--- src/rtl/bip_control_unit.sv ---
// BIP fetch/decode controller: two-cycle FETCH/EXEC sequencer driving program memory and datapath strobes.
// Optional free-running active-cycle counter enabled by defining BIP_CYCLE_COUNTER_EN.
module bip_control_unit #(
    parameter int PC_WIDTH      = 11,
    parameter int INSN_WIDTH    = 16,
    parameter int OPERAND_WIDTH = 11
) (
    input  logic                     i_clk,
    input  logic                     i_rst_n,
    input  logic                     i_enable,
    output logic [PC_WIDTH-1:0]      o_pm_addr,
    output logic                     o_pm_enb,
    input  logic [INSN_WIDTH-1:0]    i_pm_data,
    output logic [OPERAND_WIDTH-1:0] o_operand,
    output logic [1:0]               o_sel_a,
    output logic                     o_sel_b,
    output logic                     o_op,
    output logic                     o_wr_acc,
    output logic                     o_wr_ram,
    output logic                     o_rd_ram,
    output logic                     o_halt,
    output logic [PC_WIDTH-1:0]      o_pc
`ifdef BIP_CYCLE_COUNTER_EN
    ,
    output logic [31:0]              o_cycle_count
`endif
);

    typedef enum logic [1:0] {
        ST_IDLE  = 2'd0,
        ST_FETCH = 2'd1,
        ST_EXEC  = 2'd2,
        ST_HALT  = 2'd3
    } state_t;

    localparam logic [4:0] OP_HLT  = 5'b00000;
    localparam logic [4:0] OP_STO  = 5'b00001;
    localparam logic [4:0] OP_LD   = 5'b00010;
    localparam logic [4:0] OP_LDI  = 5'b00011;
    localparam logic [4:0] OP_ADD  = 5'b00100;
    localparam logic [4:0] OP_ADDI = 5'b00101;
    localparam logic [4:0] OP_SUB  = 5'b00110;
    localparam logic [4:0] OP_SUBI = 5'b00111;

    state_t                   state_reg;
    logic [PC_WIDTH-1:0]      pc_reg;
    logic [OPERAND_WIDTH-1:0] operand_reg;
    logic [4:0]               opcode;

    assign opcode = i_pm_data[INSN_WIDTH-1 -: 5];

    always_ff @(posedge i_clk or negedge i_rst_n) begin
        if (!i_rst_n) begin
            state_reg   <= ST_IDLE;
            pc_reg      <= '0;
            operand_reg <= '0;
        end else if (i_enable) begin
            case (state_reg)
                ST_IDLE:  state_reg <= ST_FETCH;
                ST_FETCH: state_reg <= ST_EXEC;
                ST_EXEC: begin
                    operand_reg <= i_pm_data[OPERAND_WIDTH-1:0];
                    if (opcode == OP_HLT) begin
                        state_reg <= ST_HALT;
                    end else begin
                        pc_reg    <= pc_reg + PC_WIDTH'(1);
                        state_reg <= ST_FETCH;
                    end
                end
                default:  state_reg <= ST_HALT;
            endcase
        end
    end

    assign o_pm_addr = pc_reg;
    assign o_pc      = pc_reg;
    assign o_pm_enb  = (state_reg == ST_FETCH) && i_enable;
    assign o_halt    = (state_reg == ST_HALT);
    // Memory holds its output while disabled, so the live word stays valid through a stalled EXEC.
    assign o_operand = (state_reg == ST_EXEC) ? i_pm_data[OPERAND_WIDTH-1:0] : operand_reg;

    always_comb begin
        o_sel_a  = 2'b00;
        o_sel_b  = 1'b0;
        o_op     = 1'b0;
        o_wr_acc = 1'b0;
        o_wr_ram = 1'b0;
        o_rd_ram = 1'b0;
        if ((state_reg == ST_EXEC) && i_enable) begin
            case (opcode)
                OP_STO:  o_wr_ram = 1'b1;
                OP_LD: begin
                    o_rd_ram = 1'b1;
                    o_wr_acc = 1'b1;
                end
                OP_LDI: begin
                    o_sel_a  = 2'b01;
                    o_wr_acc = 1'b1;
                end
                OP_ADD: begin
                    o_rd_ram = 1'b1;
                    o_sel_a  = 2'b10;
                    o_wr_acc = 1'b1;
                end
                OP_ADDI: begin
                    o_sel_b  = 1'b1;
                    o_sel_a  = 2'b10;
                    o_wr_acc = 1'b1;
                end
                OP_SUB: begin
                    o_rd_ram = 1'b1;
                    o_sel_a  = 2'b10;
                    o_op     = 1'b1;
                    o_wr_acc = 1'b1;
                end
                OP_SUBI: begin
                    o_sel_b  = 1'b1;
                    o_sel_a  = 2'b10;
                    o_op     = 1'b1;
                    o_wr_acc = 1'b1;
                end
                default: ;
            endcase
        end
    end

`ifdef BIP_CYCLE_COUNTER_EN
    logic [31:0] cycle_count_reg;

    always_ff @(posedge i_clk or negedge i_rst_n) begin
        if (!i_rst_n) begin
            cycle_count_reg <= '0;
        end else if (i_enable && ((state_reg == ST_FETCH) || (state_reg == ST_EXEC))) begin
            cycle_count_reg <= cycle_count_reg + 32'd1;
        end
    end

    assign o_cycle_count = cycle_count_reg;
`endif

endmodule

--- config.mk ---
export PLATFORM = ihp-sg13g2
export DESIGN_NAME = bip_control_unit
export DESIGN_NICKNAME = d
export VERILOG_FILES = /design/src/rtl/bip_control_unit.sv
export SDC_FILE = /design/constraint.sdc
export NUM_CORES = 1
export LEC_CHECK = 0
export BUFFER_PORTS_ARGS = -buffer_cell sg13g2_buf_2
export CAP_MARGIN = 10
export CORE_UTILIZATION = 52
export CTS_CLUSTER_DIAMETER = 120
export CTS_CLUSTER_SIZE = 7
export DETAILED_ROUTE_END_ITERATION = 8
export PLACE_DENSITY_LB_ADDON = 0.05
export SETUP_SLACK_MARGIN = 0.15
export SLEW_MARGIN = 20
export SYNTH_ARGS = -nofsm -noshare
export SYNTH_HDL_FRONTEND = slang
export SYNTH_SLANG_ARGS = --single-unit
--- constraint.sdc ---
create_clock -name i_clk -period 3.15 [get_ports i_clk]
set_clock_uncertainty 0.15 [all_clocks]
set_input_delay 0.63 -clock i_clk [delete_from_list [all_inputs] [get_ports i_clk]]
set_output_delay 0.63 -clock i_clk [all_outputs]
set_load 0.05 [all_outputs]
# [Word level (Yosys, flattened, before mapping)]
# Index checks and enable logic that the tools add are counted.
# Widths: inputs -> output; s select.
[word_totals] ff_bits=24
[classes] eq_ne=10 n_reduce_logical=10 add_sub_neg=1 n_bitwise=1 n_mux=15
[ops] op="$eq 5x3->1 const B" n=4
[ops] op="$add 11x1->11 const B" n=1
[ops] op="$mux 11" n=1
[ops] op="$eq 5x2->1 const B" n=2
[ops] op="$mux 1" n=10
[ops] op="$pmux 2 s3" n=1
[ops] op="$reduce_or 6->1" n=1
[ops] op="$eq 5x1->1 const B" n=1
[ops] op="$logic_not 5->1" n=1
[ops] op="$eq 2x2->1 const B" n=2
[ops] op="$mux 2" n=2
[ops] op="$pmux 2 s2" n=1
[ops] op="$reduce_or 2->1" n=2
[ops] op="$reduce_or 4->1" n=1
[ops] op="$reduce_and 3->1" n=1
[ops] op="$reduce_or 3->1" n=1
[ops] op="$eq 2x1->1 const B" n=1
[ops] op="$logic_and 1x1->1" n=2
[ops] op="$logic_not 2->1" n=1
[ops] op="$not 1->1" n=1

# [Logic depth before layout (Yosys ltp)]
# Gate-level depths: netlist of the first run.
[logic_depth] depth_word=4 depth_mapped=5

# [Least setup slack after synthesis of the first run]
# No wires, ideal clock.
[synth_timing] path_type="input to output" startpoint="input port i_enable" endpoint="output port o_sel_a[0]" stages=5 t_required_ns=2.370 setup_slack_ns=0.815 arrival_ns=1.555 n_path_buf=1 cell_sequence="nand3b_1 buf_4 nor3_1 nand2_1 nor3_1"
[synth_between] elab_chain_cells=2
[synth_lines] element="start, declared" line="10" text="input logic i_enable,"
[synth_lines] element="$logic_and 1x1->1" line="89" text="if ((state_reg == ST_EXEC) && i_enable) begin"
[synth_lines] element="$mux 2" line="89"
[synth_lines] element="end, declared" line="15" text="output logic [1:0] o_sel_a,"
# Every way passes these cells.

# [Final worst setup path of the first run]
[layout_timing] startpoint="input port i_enable" endpoint="output port o_op"
[layout_between] elab_chain_cells=2
[layout_lines] element="$logic_and 1x1->1" line="89"
[layout_lines] element="$mux 1" line="89"
[layout_lines] element="end, declared" line="17" text="output logic o_op,"
# Every way passes these cells.

==> run metrics, run 1 <==
status=complete, no violations; drt first-iter violations=52; layout net count=191; HP Class=flip-flop to flip-flop; arrival time worst endpoint=1680 ps; CTS tree=built; Post-Route Utilization=between 60% and 70%; starting density of the core=53.5%; Clock Latency Late Sink=190 ps; Setup TNS=0 ps; number of max-cap violations=0; I/O Pins=just over 60; Slew headroom=87.4%; RSZ-0062 raised after global routing=false; # resized after CTS=0; htree depth=2; combinational share of power=~39%; Worst Path Max Fanout=7; WL Metal3=1.73 mm; slowest stage cell, crit path=nor3_1; Post-Syn Instances=around 110; Worst Setup Start Kind=input port; max-fanout violation count=0; Net Sw Power=about 0.00040 W; Vias/cell=5.66; Cell variety after synth=23; Yosys reg bits=24; Worst-path clk slew=approximately 70 ps; register share of total power=52.4%; clk sinks=24; # DRC=0; Vias=963; WL/cell=25.4 um; tap cell count=0; total CTS buffers=5; antenna diode count=0; synthesized cell area=0.00224 mm2; Total GRT Usage=6.10%; final setup vio count=0; f_max=407 MHz; pin count of the biggest net entering global routing=9; GP Congestion=0.515; setup repair bufs after CTS=0; clk buf depth=2; syn_area_per_cell=19.7 um2; Least-Margin Pin Slew=316 ps; Leak=107 nW; IO buf count=60; commonest non-fill, non-tap cell in the layout=buf_2; CP required=2370 ps; Warnings, synthesis=1; CTS Root Cell=buf_2; Clock power frac=~8.1%; WS Path Type=input port to output port; wl on Metal2=around 2.6 mm; FP Rows=17; initial antenna violation count=0; # hold bufs at CTS=0; pwr/cell area=410 mW/mm2; DRT antenna net count=0; Die Ht=101 um; min Tclk post-route=2460 ps; net count after synthesis=133; slowest cell delay on critical path=300 ps; Pint=0.000733 W; first drt pass iteration count=4; CP Cell Sequence=buf_2 -> nand3b_1 -> nor3_1 -> and2_1 -> and2_1 -> buf_2; Period Utilization, post-route=between 70% and 80%; vias in the first global route=around 1100; Slew Limit Fails=0; switching power share of the total=around a third; Hold Violations, Final=0; Overflow after GRT=0; HPWL after DPL=3.57 mm; die span in x=slightly above 100 um; first-pass GRT wire length=6.67 mm; fraction of layout cells with a size suffix above 1=~39%; Layout area overhead=23.0%; post-synthesis sequential area ratio=52.4%; Metal4 wire length=16 um; Die ar.=0.0101 mm2; peak supply drop=2880 uV; final wirelength=roughly 4.3 mm; CP Capture Type=output port; most frequent cells in the layout=buf_2 (65), dfrbpq_1 (24), mux2_1 (22); core area=0.00419 mm2
cell type report:
class	count	area (um2)
Clock buffer	5	45.4
Fill cell	216	1440
Inverter	6	32.7
Multi-Input combinational cell	70	924
Sequential cell	24	1180
Timing Repair Buffer	65	581
worst max-delay path, delay by kind of cell:
family,cells,cell delay [ps]
simple gates,4,830
buf+inv,2,210
final timing paths:
| kind | start | end | slack [ps] | depth (start not counted) |
|---|---|---|---|---|
| min reg2reg | o_pc[10] | o_pc[10] | 150 | 1 |
| max in group asynchronous | i_rst_n | operand_reg[9] | 1890 | 3 |
| min | o_pc[10] | o_pc[10] | 150 | 1 |
| max | i_enable | o_op | 690 | 6 |
| min in group asynchronous | i_rst_n | o_pc[10] | 520 | 1 |
| max reg2reg | state_reg[1] | o_pc[8] | 1760 | 4 |
cell usage after synthesis:
cell	n	area, um2
dfrbpq_1	24	1180
mux2_1	22	399
buf_1	12	87.1
xnor2_1	8	116
nand2_1	7	50.8
inv_1	6	32.7
nand4_1	5	54.4
nor3_1	4	36.3
and2_1	3	27.2
nand3_1	3	27.2
nor2_1	3	21.8
xor2_1	3	43.5
a21oi_1	2	18.1
nor4_1	2	21.8
o21ai_1	2	18.1
a21o_1	1	12.7
a21oi_2	1	14.5
and3_1	1	12.7
and4_1	1	14.5
buf_2	1	9.07
buf_4	1	14.5
nand3b_1	1	12.7
nor4_2	1	21.8
per-stage QoR:
step | cell area (um2) | instances | setup slack (ps) | hold slack (ps) | total power (W)
after global routing | 2760 | 170 | 547 | 188 | 0.00118
after detailed placement | 2710 | 165 | 692 | 133 | 0.00105
final | 2760 | 170 | 693 | 152 | 0.00113
after global placement | 2710 | 165 | 774 | 129 | 0.00104
after CTS | 2760 | 170 | 690 | 157 | 0.00114
after floorplan | 2240 | 114 | 815 | 132 | 0.000924
power by group through the flow:
stage	combinational [W]	sequential, W	clock (W)
finish	0.000446	0.000592	0.0000921
global route	0.000468	0.000602	0.000108
CTS	0.000451	0.000593	0.0000944
detailed placement	0.000448	0.000603	0
global placement	0.000446	0.000596	0
floorplan	0.000296	0.000629	0
logic make-up (layout without fill, tap and decap cells):
logic type                count (synthesis)  in the layout  share of synthesized area (%)
muxes                                    22             22                           17.8
DFF                                      24             24                           52.4
buffers and inverters                    20             76                           6.39
AOI/OAI and AO/OA                         6              6                           2.83
and+or+nand+nor                          31             31                           13.4
xor gates and xnor gates                 11             11                           7.12
layer usage:
layer	global-route usage, %	vias up	share of wire (%)
Metal1	-	518	-
Metal2	16.2	441	60
Metal3	9.12	4	40
Metal4	0	0	0.37
Metal5	0	-	0
Power figures use the tool's default switching activity.
==> run 2: changes to the inputs <==
ABC_AREA = 1   (was unset)
CORE_UTILIZATION = 44   (was 52)
clock period = 2.1 ns   (was 3.15 ns; I/O delays follow)
==> run metrics, run 2 <==
Setup TNS=0 ps (unchanged); synthesized cell area=0.00234 mm2 (+4.1%); HPWL after DPL=4.04 mm (+13%); final setup vio count=0 (unchanged); slowest cell delay on critical path=150 ps (-150 ps); max-fanout violation count=0 (unchanged); f_max=558 MHz; IO buf count=60 (unchanged); pwr/cell area=619 mW/mm2 (+51%); PnR worst setup slack=308 ps (-385 ps); peak supply drop=5340 uV (+85%); WL/cell=21.3 um (-16%); pin count of the biggest net entering global routing=9 (unchanged); Leak=138 nW (+30%); Total GRT Usage=5.93% (-0.17 points); post-synthesis sequential area ratio=50.3% (-2.1 points); Synth area leader=dfrbpq_1; register share of total power=49.6% (-2.8 points); fraction of layout cells with a size suffix above 1=33.3% (-6.1 points); antenna diode count=0 (unchanged); total CTS buffers=5 (unchanged); Hold Violations, Final=0 (unchanged); clk buf depth=2 (unchanged); Slew headroom=88.8% (+1.4 points); syn_area_per_cell=14.2 um2 (-28%); delay-heaviest family, CP=buffers and inverters; count leader, synth=inv_1; I/O Pins=61 (unchanged); min Tclk post-route=1790 ps; Die Ht=108 um (+7.1%); most frequent CP cell=inv_1; tap cell count=0 (unchanged); combinational share of power=40.4% (+1.0 points); Die ar.=0.0116 mm2 (+15%); vias in the first global route=1182 (+12%); net count after synthesis=184 (+38%); Primary FF master, synth=dfrbpq_1; HP Class=flip-flop to flip-flop; CP required=1530 ps (-840 ps); worst slack at placement=329 ps (-364 ps); clk sinks=24 (unchanged); drt first-iter violations=33 (-37%); DRT antenna net count=0 (unchanged); Commonest cells post-synth=inv_1 (26), dfrbpq_1 (24), nand2_1 (21), nor2_1 (21), buf_1 (15); Period Utilization, post-route=a little under nine tenths; # DRC=0 (unchanged); htree depth=2 (unchanged); switching power share of the total=38.4% (+3.2 points); initial antenna violation count=0 (unchanged); CP Capture Type=output port; RSZ-0062 raised after global routing=false; CTS Root Cell=buf_4; Clock Latency Late Sink=190 ps (about the same); Post-Syn Instances=165 (+45%); die span in x=108 um (+7.1%); WS Path Type=input port to output port; Slew Limit Fails=0 (unchanged); total power=0.00181 W (+60%); Vias/cell=5.30 (-6.5%); Metal4 wire length=136 um (+750%); Least-Margin Pin Slew=282 ps (-33.9 ps); Yosys reg bits=24 (unchanged); Worst Setup Start Kind=input port; number of max-cap violations=0 (unchanged); Overflow after GRT=0 (unchanged); # hold bufs at CTS=0 (unchanged); # resized after CTS=0 (unchanged); top-area cell type share of the netlist area=50.3% (-2.1 points); slowest stage cell, crit path=buf_2; wl on Metal2=2.72 mm (+5.1%); Worst Path Max Fanout=8 (+1); final wirelength=4.79 mm (+11%); Vias=1192 (+24%); FP Rows=18 (+1); commonest non-fill, non-tap cell in the layout=buf_2; starting density of the core=47.4% (-6.1 points); CP Buf/Inv Count=6 (+4); Clock power frac=10.0% (+1.9 points); WL Metal3=1.94 mm (+12%); Cell variety after synth=18 (-22%); layout net count=246 (+29%); arrival time worst endpoint=1220 ps (-460 ps); dominant cells by area after synthesis=dfrbpq_1 (50%), nand2_1 (6.5%), nor2_1 (6.5%); CTS tree=built; WHS=146 ps (-5.23 ps); CP Cell Sequence=buf_2 -> inv_1 -> nor3_2 -> inv_2 -> nor2_1 -> inv_1 -> nor3_2 -> inv_1 -> nor2_1 -> buf_2; setup repair bufs after CTS=0 (unchanged); Layout area overhead=24.9%; Worst-path clk slew=40 ps (-30 ps); Post-Route Utilization=59.1% (-6.6 points); Net Sw Power=0.000693 W (+74%); status=complete, no violations; first-pass GRT wire length=7.39 mm (+11%); Warnings, synthesis=1 (unchanged); Pint=0.00111 W (+52%); first drt pass iteration count=4 (unchanged); GP Congestion=0.491 (-4.6%); core area=0.00493 mm2 (+18%); most frequent cells in the layout=buf_2 (60), inv_1 (26), dfrbpq_1 (24)
[run 2: kinds of logic (layout without fill, tap and decap cells)]
| group | Yosys count | after routing | share of synthesized area [%] |
|---|---|---|---|
| buffers and inverters | 44 | 104 | 11.8 |
| flip-flops | 24 | 24 | 50.3 |
| XOR/XNOR | 9 | 9 | 5.59 |
| AND/OR/NAND/NOR | 62 | 62 | 22.1 |
| AO/OA/AOI/OAI | 26 | 26 | 10.1 |
[run 2: power groups by stage]
stage	combinational [W]	sequential [W]	clock, W
floorplan	0.000458	0.000963	0
finish	0.000729	0.000895	0.000181
CTS	0.000739	0.000897	0.000187
global placement	0.000725	0.000896	0
detailed placement	0.000737	0.000904	0
global route	0.000781	0.000911	0.000204
[run 2: path summary, 6_finish.rpt]
path / startpoint / to / slack [ps] / depth (start not counted)
min in group asynchronous: i_rst_n / o_pc[3] / 310 / 1
max in group asynchronous: i_rst_n / operand_reg[8] / 1050 / 3
max: i_enable / o_sel_b / 310 / 10
max reg2reg: state_reg[1] / o_pc[3] / 900 / 7
min: o_pc[10] / o_pc[10] / 150 / 1
min reg2reg: o_pc[10] / o_pc[10] / 150 / 1
[run 2: metal layers]
metal | part of all wire, % | GRT usage, % | vias up
Metal3 | 40 | 8.53 | 26
Metal4 | 2.8 | 0 | 0
Metal2 | 57 | 16.1 | 525
Metal1 | - | - | 641
Metal5 | 0 | 0 | -
[run 2: final cells by class]
cell class	count	area [um2]
fillers	292	2020
repair buffers	70	617
clock buffers	5	72.6
flip-flops and latches	24	1180
inverters	29	167
multi-input cells	97	884
[run 2: metrics by stage]
| stage | std cells | cell area, um2 |
|---|---|---|
| global route | 225 | 2920 |
| CTS | 225 | 2920 |
| floorplan | 165 | 2340 |
| detailed placement | 220 | 2840 |
| global placement | 220 | 2840 |
| finish | 225 | 2920 |
==> run 3: changes to the inputs <==
BUFFER_PORTS_ARGS = -buffer_cell sg13g2_buf_4   (was -buffer_cell sg13g2_buf_2)
CORE_MARGIN = 22   (was unset)
==> run metrics, run 3 (synthesis gave the netlist of run 2 again) <==
final wirelength=5.16 mm (+7.7%); die span in x=117 um (+8.3%); first drt pass iteration count=3 (-1); CP required=1530 ps (about the same); most frequent cells in the layout=buf_4 (65), inv_1 (26), dfrbpq_1 (24); FF/Latch Area=0.00118 mm2 (unchanged); RSZ-0062 raised after global routing=false; PnR worst setup slack=292 ps (-16.0 ps); Worst Setup Start Kind=input port; antenna diode count=0 (unchanged); starting density of the core=44.9% (-2.5 points); layout net count=246 (unchanged); arrival time worst endpoint=1240 ps (+20 ps); htree depth=2 (unchanged); Slew Limit Fails=0 (unchanged); HP Class=flip-flop to flip-flop; core area=0.00521 mm2 (+5.6%); WHS=147 ps (+0.529 ps); Vias/cell=5.08 (-4.0%); Layout area overhead=39.0%; slowest stage cell, crit path=buf_4; total CTS buffers=5 (unchanged); Leak=144 nW (+4.0%); clk buf depth=2 (unchanged); fillers=291 (-0.34%); Design Area, Final=0.00325 mm2 (+11%); peak supply drop=6130 uV (+15%); Die Ht=117 um (+8.3%); Hold Violations, Final=0 (unchanged); Worst-path clk slew=40 ps (about the same); most frequent CP cell=inv_1; CP Buf/Inv Count=6 (unchanged); worst slack at placement=294 ps (-34.4 ps); CTS Root Cell=buf_4; vias in the first global route=1176 (-0.51%); WL/cell=22.9 um (+7.7%); CP Cell Sequence=buf_4 -> inv_1 -> nor3_2 -> inv_2 -> nor2_1 -> inv_1 -> nor3_2 -> inv_1 -> nor2_1 -> buf_4; Period Utilization, post-route=86.1% (+0.76 points); final setup vio count=0 (unchanged); min Tclk post-route=1810 ps (+16.0 ps); pin count of the biggest net entering global routing=9 (unchanged); Die ar.=0.0137 mm2 (+17%); area of the multi-input gates=887 um2 (+0.41%); FP Rows=19 (+1); delay-heaviest family, CP=buffers and inverters; fraction of layout cells with a size suffix above 1=33.8% (+0.44 points); Slew headroom=91.0% (+2.3 points); GP Congestion=0.532 (+8.3%); drt first-iter violations=54 (+64%); f_max=553 MHz (-0.88%); clk sinks=24 (unchanged); initial antenna violation count=0 (unchanged); setup repair bufs after CTS=0 (unchanged); # DRC=0 (unchanged); first-pass GRT wire length=7.92 mm (+7.2%); status=complete, no violations; number of max-cap violations=0 (unchanged); Least-Margin Pin Slew=225 ps (-57.1 ps); WS Path Type=input port to output port; tap cell count=0 (unchanged); Overflow after GRT=0 (unchanged); CP Capture Type=output port; Worst Path Max Fanout=5 (-3); slowest cell delay on critical path=160 ps (about the same); Setup TNS=0 ps (unchanged); DRT antenna net count=0 (unchanged); max-fanout violation count=0 (unchanged); pwr/cell area=588 mW/mm2 (-5.0%); HPWL after DPL=4.39 mm (+8.8%); Total GRT Usage=5.35% (-0.58 points); Vias=1144 (-4.0%); area of placed instances=0.00317 mm2 (+11%); I/O Pins=61 (unchanged); commonest non-fill, non-tap cell in the layout=buf_4; IO buf count=60 (unchanged); Clock Latency Late Sink=190 ps (about the same); CTS tree=built
==> run 3: changes by cell type in the layout (fill, tap and decap cells not counted) <==
cell    change
buf_2      -60
buf_4      +60
nor2_1      -1
nor2_2      +1
==> run 3: final timing paths <==
check	start	to	slack, ps	cells after the start
max	i_enable	o_op	290	10
min	operand_reg[5]	operand_reg[5]	150	2
max reg2reg	state_reg[1]	o_pc[3]	910	7
min reg2reg	operand_reg[5]	operand_reg[5]	150	2
max in group asynchronous	i_rst_n	operand_reg[9]	1090	3
min in group asynchronous	i_rst_n	o_pc[3]	280	1
==> run 3: cell type report <==
class                           instances  share of cell area [%]
Timing Repair Buffer                   70                    29.1
Multi-Input combinational cell         97                    27.3
Inverter                               29                    5.14
Clock buffer                            5                    2.24
Sequential cell                        24                    36.2
==> run 3: per-stage QoR <==
step	util, %	total power [W]	cells
detailed placement	60.9	0.00175	220
global route	62.4	0.00200	225
global placement	60.9	0.00173	220
finish	62.4	0.00191	225
CTS	62.3	0.00193	225
floorplan	-	0.00142	165
==> run 3: what timing repair did <==
item,in CTS,in global routing
setup endpoints to repair,0,1
hold buffers,0,0
gates resized for setup,0,1
==> run 3: layer usage <==
metal | wire, um | track usage [%] | part of all wire, %
Metal4 | 41 | 0 | 0.80
Metal2 | 3160 | 15.0 | 61
Metal5 | 0 | 0 | 0
Metal3 | 1950 | 7.42 | 38
==> run 3: worst min-delay path, delay by kind of cell (launching register included) <==
| kind | cells | cell delay [ps] |
|---|---|---|
| AND/OR/NAND/NOR | 1 | 40 |
| AO/OA/AOI/OAI | 1 | 40 |
| flip-flops | 1 | 190 |
==> run 3: report_power, final <==
group	internal, W	switching (W)	total [W]
Combinational	0.000296	0.000533	0.000829
Sequential	0.000822	0.0000766	0.000899
Clock	0.0000878	0.0000929	0.000181
Total	0.00121	0.000702	0.00191
